[config.mk]
export PLATFORM = asap7
export DESIGN_NAME = restoring_divider
export DESIGN_NICKNAME = d
export VERILOG_FILES = /design/src/rtl/restoring_divider.sv
export SDC_FILE = /design/constraint.sdc
export NUM_CORES = 1
export LEC_CHECK = 0
export ABC_AREA = 0
export BUFFER_PORTS_ARGS = -buffer_cell BUFx2_ASAP7_75t_R
export CORE_MARGIN = 1.2
export CORE_UTILIZATION = 30
export CORNER = BC
export DETAILED_ROUTE_END_ITERATION = 8
export SETUP_SLACK_MARGIN = 40.0
export SLEW_MARGIN = 10
export SYNTH_ARGS = -nofsm -noshare
export SYNTH_HDL_FRONTEND = slang
export SYNTH_SLANG_ARGS = --single-unit
[constraint.sdc]
# times in ps, capacitances in fF
create_clock -name clock -period 230 [get_ports clock]
set_input_delay 23 -clock clock [delete_from_list [all_inputs] [get_ports clock]]
set_output_delay 23 -clock clock [all_outputs]
set_load 2 [all_outputs]
[src/rtl/restoring_divider.sv]
// Unsigned N-bit restoring divider with start/done handshake, one quotient bit per cycle.
// Optional build macro DIVIDER_ZERO_BYPASS_EN: a zero divisor skips RUN and completes one cycle after start.
module restoring_divider #(
  parameter int N = 4
) (
  input  logic         clock,
  input  logic         n_reset,
  input  logic         start,
  input  logic [N-1:0] dividend,
  input  logic [N-1:0] divisor,
  output logic         busy,
  output logic         done,
  output logic [N-1:0] quotient,
  output logic [N-1:0] remainder,
  output logic         div_by_zero
);

  localparam int CW = $clog2(N + 1);
  localparam logic [CW-1:0] CNT_INIT = CW'(N);
  localparam logic [CW-1:0] CNT_LAST = CW'(1);

  typedef enum logic [1:0] {S_IDLE, S_RUN, S_DONE} state_t;

  state_t        state_q;
  logic [N:0]    a_q;
  logic [N-1:0]  q_q, m_q;
  logic [CW-1:0] cnt_q;
  logic          zero_q;
  logic          busy_q, done_q, dbz_q;
  logic [N-1:0]  quot_q, rem_q;

  // One restoring iteration: shift {a,q}, trial-subtract m, keep or restore.
  logic [N:0]   a_sh, t;
  logic [N:0]   a_d;
  logic [N-1:0] q_d;

  always_comb begin
    a_sh = {a_q[N-1:0], q_q[N-1]};
    t    = a_sh - {1'b0, m_q};
    a_d  = t[N] ? a_sh : t;
    q_d  = {q_q[N-2:0], ~t[N]};
  end

  always_ff @(posedge clock or negedge n_reset) begin
    if (!n_reset) begin
      state_q <= S_IDLE;
      a_q     <= '0;
      q_q     <= '0;
      m_q     <= '0;
      cnt_q   <= '0;
      zero_q  <= 1'b0;
      busy_q  <= 1'b0;
      done_q  <= 1'b0;
      dbz_q   <= 1'b0;
      quot_q  <= '0;
      rem_q   <= '0;
    end else begin
      done_q <= 1'b0;
      case (state_q)
        S_IDLE: begin
          if (start) begin
            a_q    <= '0;
            q_q    <= dividend;
            m_q    <= divisor;
            cnt_q  <= CNT_INIT;
            zero_q <= (divisor == '0);
            busy_q <= 1'b1;
`ifdef DIVIDER_ZERO_BYPASS_EN
            if (divisor == '0) begin
              state_q <= S_DONE;
              done_q  <= 1'b1;
              quot_q  <= '1;
              rem_q   <= dividend;
              dbz_q   <= 1'b1;
            end else begin
              state_q <= S_RUN;
            end
`else
            state_q <= S_RUN;
`endif
          end
        end
        S_RUN: begin
          a_q   <= a_d;
          q_q   <= q_d;
          cnt_q <= cnt_q - CW'(1);
          // Results are captured from the final iteration so they appear together with done.
          if (cnt_q == CNT_LAST) begin
            state_q <= S_DONE;
            done_q  <= 1'b1;
            quot_q  <= q_d;
            rem_q   <= a_d[N-1:0];
            dbz_q   <= zero_q;
          end
        end
        S_DONE: begin
          state_q <= S_IDLE;
          busy_q  <= 1'b0;
        end
        default: begin
          state_q <= S_IDLE;
          busy_q  <= 1'b0;
        end
      endcase
    end
  end

  assign busy        = busy_q;
  assign done        = done_q;
  assign quotient    = quot_q;
  assign remainder   = rem_q;
  assign div_by_zero = dbz_q;

endmodule

==> run metrics, run 1 <==
status=complete, no violations; worst setup path category=reg2reg; die footprint=117 um2; clk_skew=2.86 ps; vias in the first global route=1349; Synth cell types=32; HPWL after DPL=272 um; share of layout cells above drive strength 1=0.356; io pins=22; via count=1371; area taken by multi-input logic gates=8.84 um2; htree depth=2; crit share post-route=0.958; Setup crit end kind=flop; ANT cells=0; Worst EP required=263 ps; crit path cell chain=INVx1, AND2x2, FAx1, AO21x1, AO221x2, BUFx3, NAND2x2, OR3x1, OA211x2; drt wl/cell=1.31 um; CP peak stage delay=45 ps; nets@finish=214; CP Launch Type=flop; synthesized flop and latch total=29; # rows=30; cells after synthesis=138; top cells by area, synth=DFFASRHQNx1 (52%), AO21x1 (5.4%), INVx1 (4.7%); Post-Syn Area=21.2 um2; grt ovf=0; setup slack after layout=9.65 ps; Port Buffers=21; Fill cells=357; first-pass GRT wire length=580 um; Via density=5.23; register area share after synthesis=0.519; clk sink count=29; clock-pin slew on the worst setup and hold paths=20 ps; CTS root buf=BUFx2; Main synth FF type=DFFASRHQNx1; GRT Total Usage=0.0394; Setup WS pre-CTS=8.90 ps; leakage=12.7 nW; MaxCap Viol Count=0; Cell Pwr Density=44800 nW/um2; CTS max path bufs=2; TNS Setup=0 ps; slowest CP cell=DFFASRHQNx1; Final setup viols=0; VDD IR max=7.33 mV; ANT nets after route=0; largest net degree at the start of global routing=30; RSZ-0062 raised after global routing=yes; number of buffers created by CTS=5; DR pass1 iterations=3; Ys Warns=1; Total Wirelength=343 um; Worst-Margin Slew=96.7 ps; CTS tree=done; Clock Latency Late Sink=36 ps; Slew Viols, Final=0; gpl congestion=0.507; CORE AREA=67.4 um2; Max Clk Rate=4.54 GHz; Register Area=11.0 um2; number of DRC markers in iteration 0=17; syn avg cell area=0.154 um2; min-delay worst type=in2reg; top cell type's share of synthesized area=0.519; ys async rst share=1.00; Starting Density=0.315; Chip Height=10.8 um; drt drc=0; Period minus WS final=220 ps; Final Hold Viols=0; synth-to-layout area growth=29.3%; Power Total=1.23 mW; slew margin rel.=0.698; Die W=10.8 um; cell taking the most area after synthesis=DFFASRHQNx1; Max FO, Critical Path=4; Crit path arrival time=253 ps
## path summary, 6_finish.rpt
check / start / endpoint / slack (ps) / cells after the start
hold / removal: divisor[0] / zero_q / 4 / 3
hold reg to reg: zero_q / zero_q / 42 / 1
setup / recovery: m_q[0] / remainder[1] / 10 / 9
max in group asynchronous: n_reset / m_q[3] / 198 / 2
setup reg to reg: m_q[0] / remainder[1] / 10 / 9
min in group asynchronous: n_reset / remainder[2] / 7 / 2
## critical path: cells and delay by family, from the launching register on
family	cells	cell delay (ps)
simple gates	3	46
compound gates	3	70
flops	1	45
buf+inv	2	26
fa+ha+maj	1	29
## area by class of cell
type	instances	share of cell area
Tap cell	60	0.0638
Clock buffer	7	0.0303
Clock inverter	1	0.00319
Tie cell	29	0.0463
Timing Repair Buffer	31	0.0883
Inverter	26	0.0447
Multi-Input combinational cell	79	0.322
Sequential cell	29	0.401
## repair_timing
action | CTS | global route
resized for setup | 3 | 0
setup endpoints to repair | 14 | 10
pin swaps | 1 | 0
hold endpoints to repair | 8 | 0
hold buffers | 3 | 0
setup buffers | 3 | 1
## synthesized netlist by cell type (2+ instances only)
master / instances
DFFASRHQNx1: 29
INVx1: 23
AO21x1: 13
AND2x2: 9
NAND2x1: 9
OA21x2: 6
AO32x1: 5
AND3x1: 4
OAI21x1: 4
AO22x1: 3
AOI22x1: 3
NOR2x1: 3
AND2x4: 2
AOI21x1: 2
BUFx2: 2
FAx1: 2
INVx3: 2
OR3x1: 2
XOR2x2: 2
## metal layers
| layer | global-route usage | routed length, um |
|---|---|---|
| M2 | 0.0936 | 146 |
| M3 | 0.0689 | 152 |
| M4 | 0.0223 | 37 |
| M5 | 0.00956 | 7 |
| M6 | 0 | 0 |
| M7 | 0 | 0 |
## layout by cell type, fill, tap and decap left out, types with 2 or more instances in the layout
master	netlist	layout
BUFx3	1	6
AND2x2	9	9
AO21x1	13	13
NAND2x1	9	7
NOR2x1	3	3
TIEHIx1	1	29
OAI21x1	4	4
OR3x1	2	2
INVx1	23	22
AO22x1	3	3
AOI22x1	3	3
AOI21x1	2	2
INVx2	1	2
BUFx12	0	2
NAND2x2	1	3
FAx1	2	2
OA21x2	6	6
AO32x1	5	5
AND3x1	4	4
DFFASRHQNx1	29	29
INVx3	2	2
XOR2x2	2	2
BUFx2	2	29
AND2x4	2	2
## flip-flops by register name, indices dropped and copies added (netlist names)
signal and count:
a_q 4, m_q 4, q_q 4, quotient 4, remainder 4, cnt_q 3
state_q 2, busy 1, div_by_zero 1, done 1, zero_q 1
## report_power, final
part / total (mW) / switching [mW] / internal [mW]
combinational: 0.666 / 0.317 / 0.349
sequential: 0.402 / 0.0743 / 0.327
clock: 0.160 / 0.0696 / 0.0903
total: 1.23 / 0.461 / 0.767
## stage by stage
stage	std cells	utilization	hold WS (ps)	area [um2]
final	262	0.407	3.97	27.4
after global routing	262	0.407	3.04	27.4
after CTS	261	0.406	3.77	27.3
after detailed placement	247	0.383	38.8	25.8
after global placement	247	0.383	38.9	25.8
after floorplan	166	-	6.10	22.5
## cells by family (layout without fill, tap and decap cells)
kind of cell | count (synthesis) | after routing | synth area share
adders and majority gates | 3 | 3 | 0.0254
buffers and inverters | 29 | 65 | 0.0681
other | 1 | 29 | 0.00206
xor gates and xnor gates | 4 | 4 | 0.0309
and+or+nand+nor | 32 | 32 | 0.142
DFF | 29 | 29 | 0.519
AOI/OAI and AO/OA | 40 | 40 | 0.213
No activity file was read; power rests on OpenSTA's default activity.
==> inputs of run 2 (changes only) <==
Settings changed: CORE_UTILIZATION 30 to 55, PLACE_DENSITY from default to 0.78.
==> run 2 against run 1 <==
Net effect:
- hold slack better by 0.20 ps
- sequential power hardly changed
- register-to-register slack got worse by 2 ps
- critical endpoint is now a_q[0]
- largest power group unchanged
==> run metrics, run 2 (synthesis gave the netlist of run 1 again) <==
status=complete, no violations; Worst-Margin Slew=94.3 ps; r2r setup slk=8 ps; min-delay worst type=in2reg; Hold Crit Start=divisor[0]; Clock Latency Late Sink=37 ps; clk sink count=29; NetSw=0.468 mW; drt wl/cell=1.46 um; CP Launch Type=flop; synth-to-layout area growth=27.7%; ANT cells=0; Bufs and invs on worst path=1; Power Total=1.25 mW; Max FO, Critical Path=5; Crit path arrival time=246 ps; crit share post-route=0.965; number of DRC markers in iteration 0=20; first-pass GRT wire length=618 um; grt ovf=0; Setup crit end kind=flop; Final setup viols=0; fin area=27.1 um2; clock share of power=0.126; Starting Density=0.580; Total Wirelength=361 um; slowest CP cell=DFFASRHQNx1; clk_skew=2.62 ps; Reg2Reg Launch Point=m_q[0]; Seq pwr share=0.321; Pint=0.787 mW; via count=1416; logic gate share of total power=0.552; die footprint=74.1 um2; RR Endpoint=a_q[0]; htree depth=2; nets@finish=215; CTS max path bufs=2; wl on M2=133 um; MaxCap Viol Count=0; reg2reg path depth=8; Min-Delay Path Depth=3; gpl congestion=0.499; leakage=12.9 nW; sw frac=0.373; CORE AREA=36.6 um2; VDD IR max=11.6 mV; Via density=5.73; crit path cell chain=INVx1, AND2x2, FAx1, MAJx2, OAI21x1, AO21x1, XOR2x2, AO32x1; CTS tree=done; area post-placement=25.3 um2; Final Hold Viols=0; slew margin rel.=0.705; vias in the first global route=1378; Port Buffers=21; GRT Total Usage=0.0640; commonest non-fill, non-tap cell in the layout=BUFx2; CTS root buf=BUFx2; drt drc=0; most frequent cells in the layout=BUFx2 (30), DFFASRHQNx1 (29), TIEHIx1 (29); Hold WS=4.16 ps; largest net degree at the start of global routing=30; DR pass1 iterations=2; # rows=22; Hold Path End=zero_q; Die W=8.61 um; worst setup path category=reg2reg; Fill cells=193; HPWL after DPL=274 um; DR WL M3=185 um; Chip Height=8.61 um; Slew Viols, Final=0; Cell Pwr Density=46300 nW/um2; Core Util, Final=0.740; Max Clk Rate=4.51 GHz; ANT nets after route=0; Worst EP required=254 ps; CP peak stage delay=45 ps; number of buffers created by CTS=5; Period minus WS final=222 ps; routed wl M4=29 um; io pins=22; clock-pin slew on the worst setup and hold paths=20 ps; Crit. path cell count=8; Crit path max-delay family=compound AO/OA/AOI/OAI gates; share of layout cells above drive strength 1=0.360; RSZ-0062 raised after global routing=yes
-- run 2: repair_timing --
action,CTS,global route
pin swaps,0,0
hold buffers,3,0
hold endpoints to repair,8,0
resized for setup,3,1
setup endpoints to repair,14,10
setup buffers,3,2
gates cloned,0,0
-- run 2: tightest hold or removal path, stage by stage --
cell,delay (ps)
BUFx2,11
OR5x1,15
OAI21x1,6
-- run 2: worst max path at each step --
| stage | start | end |
|---|---|---|
| floorplan | m_q[0] | a_q[0] |
| global placement | m_q[0] | a_q[0] |
| detailed placement | m_q[0] | a_q[0] |
| CTS | m_q[0] | a_q[0] |
| global route | m_q[0] | a_q[0] |
| finish | m_q[0] | a_q[0] |
-- run 2: layout make-up --
class | instances | area (um2) | area share
clock buffer | 8 | 0.904 | 0.0334
multi-input combinational | 79 | 8.84 | 0.326
timing repair buffer | 32 | 2.57 | 0.0948
tap | 44 | 1.28 | 0.0474
tie | 29 | 1.27 | 0.0468
sequential | 29 | 11.0 | 0.406
inverter | 26 | 1.22 | 0.0452
-- run 2: per-stage QoR --
step | setup slack [ps] | setup TNS, ps | std cells
global placement | 13.1 | 0 | 231
finish | 8.08 | 0 | 247
floorplan | 16.4 | 0 | 166
CTS | 9.57 | 0 | 245
detailed placement | 9.70 | 0 | 231
global route | -0.138 | -0.138 | 247
-- run 2: power by group through the flow --
stage	registers, mW	clock network (mW)	logic [mW]
6_report	0.403	0.158	0.693
3_5_place_dp	0.409	0	0.627
4_1_cts	0.403	0.159	0.667
5_1_grt	0.409	0.166	0.723
3_3_place_gp	0.407	0	0.618
2_1_floorplan	0.401	0	0.536
-- run 2: metal layers --
metal  track usage  vias up  share of wire
M5          0.0199        0          0.030
M1               -      548              -
M4          0.0289       16          0.080
M3           0.132       76           0.51
M6               0        0              0
M2           0.131      776           0.37
M7               0        -              0
==> inputs of run 3 (changes only) <==
Settings changed: BUFFER_PORTS_ARGS -buffer_cell BUFx2_ASAP7_75t_R to -buffer_cell BUFx4_ASAP7_75t_R, CORE_UTILIZATION 55 to 45, PLACE_DENSITY 0.78 to 0.66.
==> run 3 against run 2 <==
Net effect:
- clock skew up 0.20 ps
- combinational power increased by 4.8%
- sequential share of layout area decreased by 1.0 points
- register-to-register slack barely moved
- hold slack worse by 1.3 ps
- critical path depth unchanged
- routed wire length is 3.6% higher
- sequential power hardly changed
- die area is 16% higher
- core utilization shrank 11 points
- final cell count is 1.2% higher
- global-route usage down 0.88 points
==> run metrics, run 3 (synthesis gave the netlist of run 1 again) <==
number of DRC markers in iteration 0=37; CP Launch Type=flop; largest net degree at the start of global routing=30; Max Clk Rate=4.52 GHz; Cell Pwr Density=46500 nW/um2; MaxCap Viol Count=0; min-delay worst type=in2reg; synth-to-layout area growth=31.0%; status=complete, no violations; ANT nets after route=0; io pins=22; CP peak stage delay=46 ps; most frequent cells in the layout=DFFASRHQNx1 (29), TIEHIx1 (29), INVx1 (22); Final Hold Viols=0; Max FO, Critical Path=5; slowest CP cell=DFFASRHQNx1; leakage=13.6 nW; RSZ-0062 raised after global routing=yes; cell mode on critical path=AO21x1; GRT Total Usage=0.0552; clk sink count=29; # rows=24; first-pass GRT wire length=611 um; Port Buffers=21; CTS max path bufs=2; worst setup path category=reg2reg; fin area=27.8 um2; clock-pin slew on the worst setup and hold paths=21 ps; nets@finish=214; Worst EP required=254 ps; VDD IR max=7.62 mV; Power Total=1.29 mW; crit share post-route=0.963; DR pass1 iterations=3; Clock Latency Late Sink=37 ps; ANT cells=0; Final setup viols=0; grt ovf=0; TNS Setup=0 ps; Worst-Margin Slew=61.8 ps; Total Wirelength=374 um; number of buffers created by CTS=5; htree depth=2; Setup crit end kind=flop; CTS tree=done; non-filler cells, final=250; uppermost layer routed=M5; routed wl M4=20 um; HPWL after DPL=282 um; via count=1426; Via density=5.70; crit path cell chain=INVx1, AND2x2, FAx1, AO21x1, AO221x2, AO21x1, XOR2x2, AO32x1; wl on M2=150 um; clk_skew=2.82 ps; Chip Height=9.26 um; drt wl/cell=1.50 um; gpl congestion=0.492; die footprint=85.8 um2; vias in the first global route=1327; Hold WS=2.83 ps; slew margin rel.=0.807; DR WL M3=188 um; CORE AREA=44.1 um2; CTS root buf=BUFx2; Crit path arrival time=246 ps; drt drc=0; Die W=9.26 um; Starting Density=0.481; share of layout cells above drive strength 1=0.356; area post-placement=26.1 um2; Inst Count DP=235; Slew Viols, Final=0; Period minus WS final=221 ps
run 3: cell types whose count changed in the layout (fill, tap and decap cells not counted), sizes merged:
cell	change
BUF	-2
INV	+1
run 3: repair_timing:
| action | CTS | global route |
|---|---|---|
| hold endpoints to repair | 29 | 0 |
| setup buffers | 3 | 3 |
| resized for setup | 3 | 1 |
| hold buffers | 1 | 0 |
| endpoints found under the setup margin | 14 | 10 |
| pin swaps | 1 | 5 |
run 3: critical path, delay by kind of cell, from the launching register on:
kind                       cells  cell delay (ps)
AOI/OAI and AO/OA              4               86
DFF                            1               46
xor gates and xnor gates       1               25
adders and majority gates      1               23
and+or+nand+nor                1               18
buffers and inverters          1               11
run 3: per-layer routing:
metal	GRT usage	vias up
M6	0	0
M1	-	547
M5	0.0234	0
M2	0.114	804
M7	0	-
M3	0.112	61
M4	0.0202	14
run 3: worst paths after layout:
kind,start,end,slack (ps),depth (start not counted)
hold reg to reg,zero_q,zero_q,43,1
setup reg to reg,m_q[0],a_q[0],9,8
setup / recovery,m_q[0],a_q[0],9,8
max in group asynchronous,n_reset,state_q[0],210,2
hold / removal,divisor[3],m_q[3],3,2
min in group asynchronous,n_reset,quotient[0],4,2
run 3: final cells by class:
| type | instances | area [um2] |
|---|---|---|
| fill | 250 | 16.3 |
| sequential | 29 | 11.0 |
| multi-input combinational | 79 | 8.84 |
| timing repair buffer | 31 | 3.12 |
| tap | 48 | 1.40 |
| tie | 29 | 1.27 |
| inverter | 26 | 1.22 |
| clock buffer | 7 | 0.831 |
| clock inverter | 1 | 0.0875 |
run 3: report_power, final:
part | internal (mW) | total [mW] | switching, mW | leakage [nW]
Clock | 0.0903 | 0.161 | 0.0708 | 0.739
Combinational | 0.397 | 0.726 | 0.329 | 9.46
Sequential | 0.327 | 0.403 | 0.0760 | 3.38
Total | 0.814 | 1.29 | 0.476 | 13.6
run 3: metrics by stage:
| stage | worst slack [ps] | utilization |
|---|---|---|
| global placement | 13.0 | 0.591 |
| finish | 8.53 | 0.630 |
| CTS | 7.95 | 0.622 |
| floorplan | 16.4 | - |
| global route | 3.29 | 0.630 |
| detailed placement | 10.0 | 0.591 |
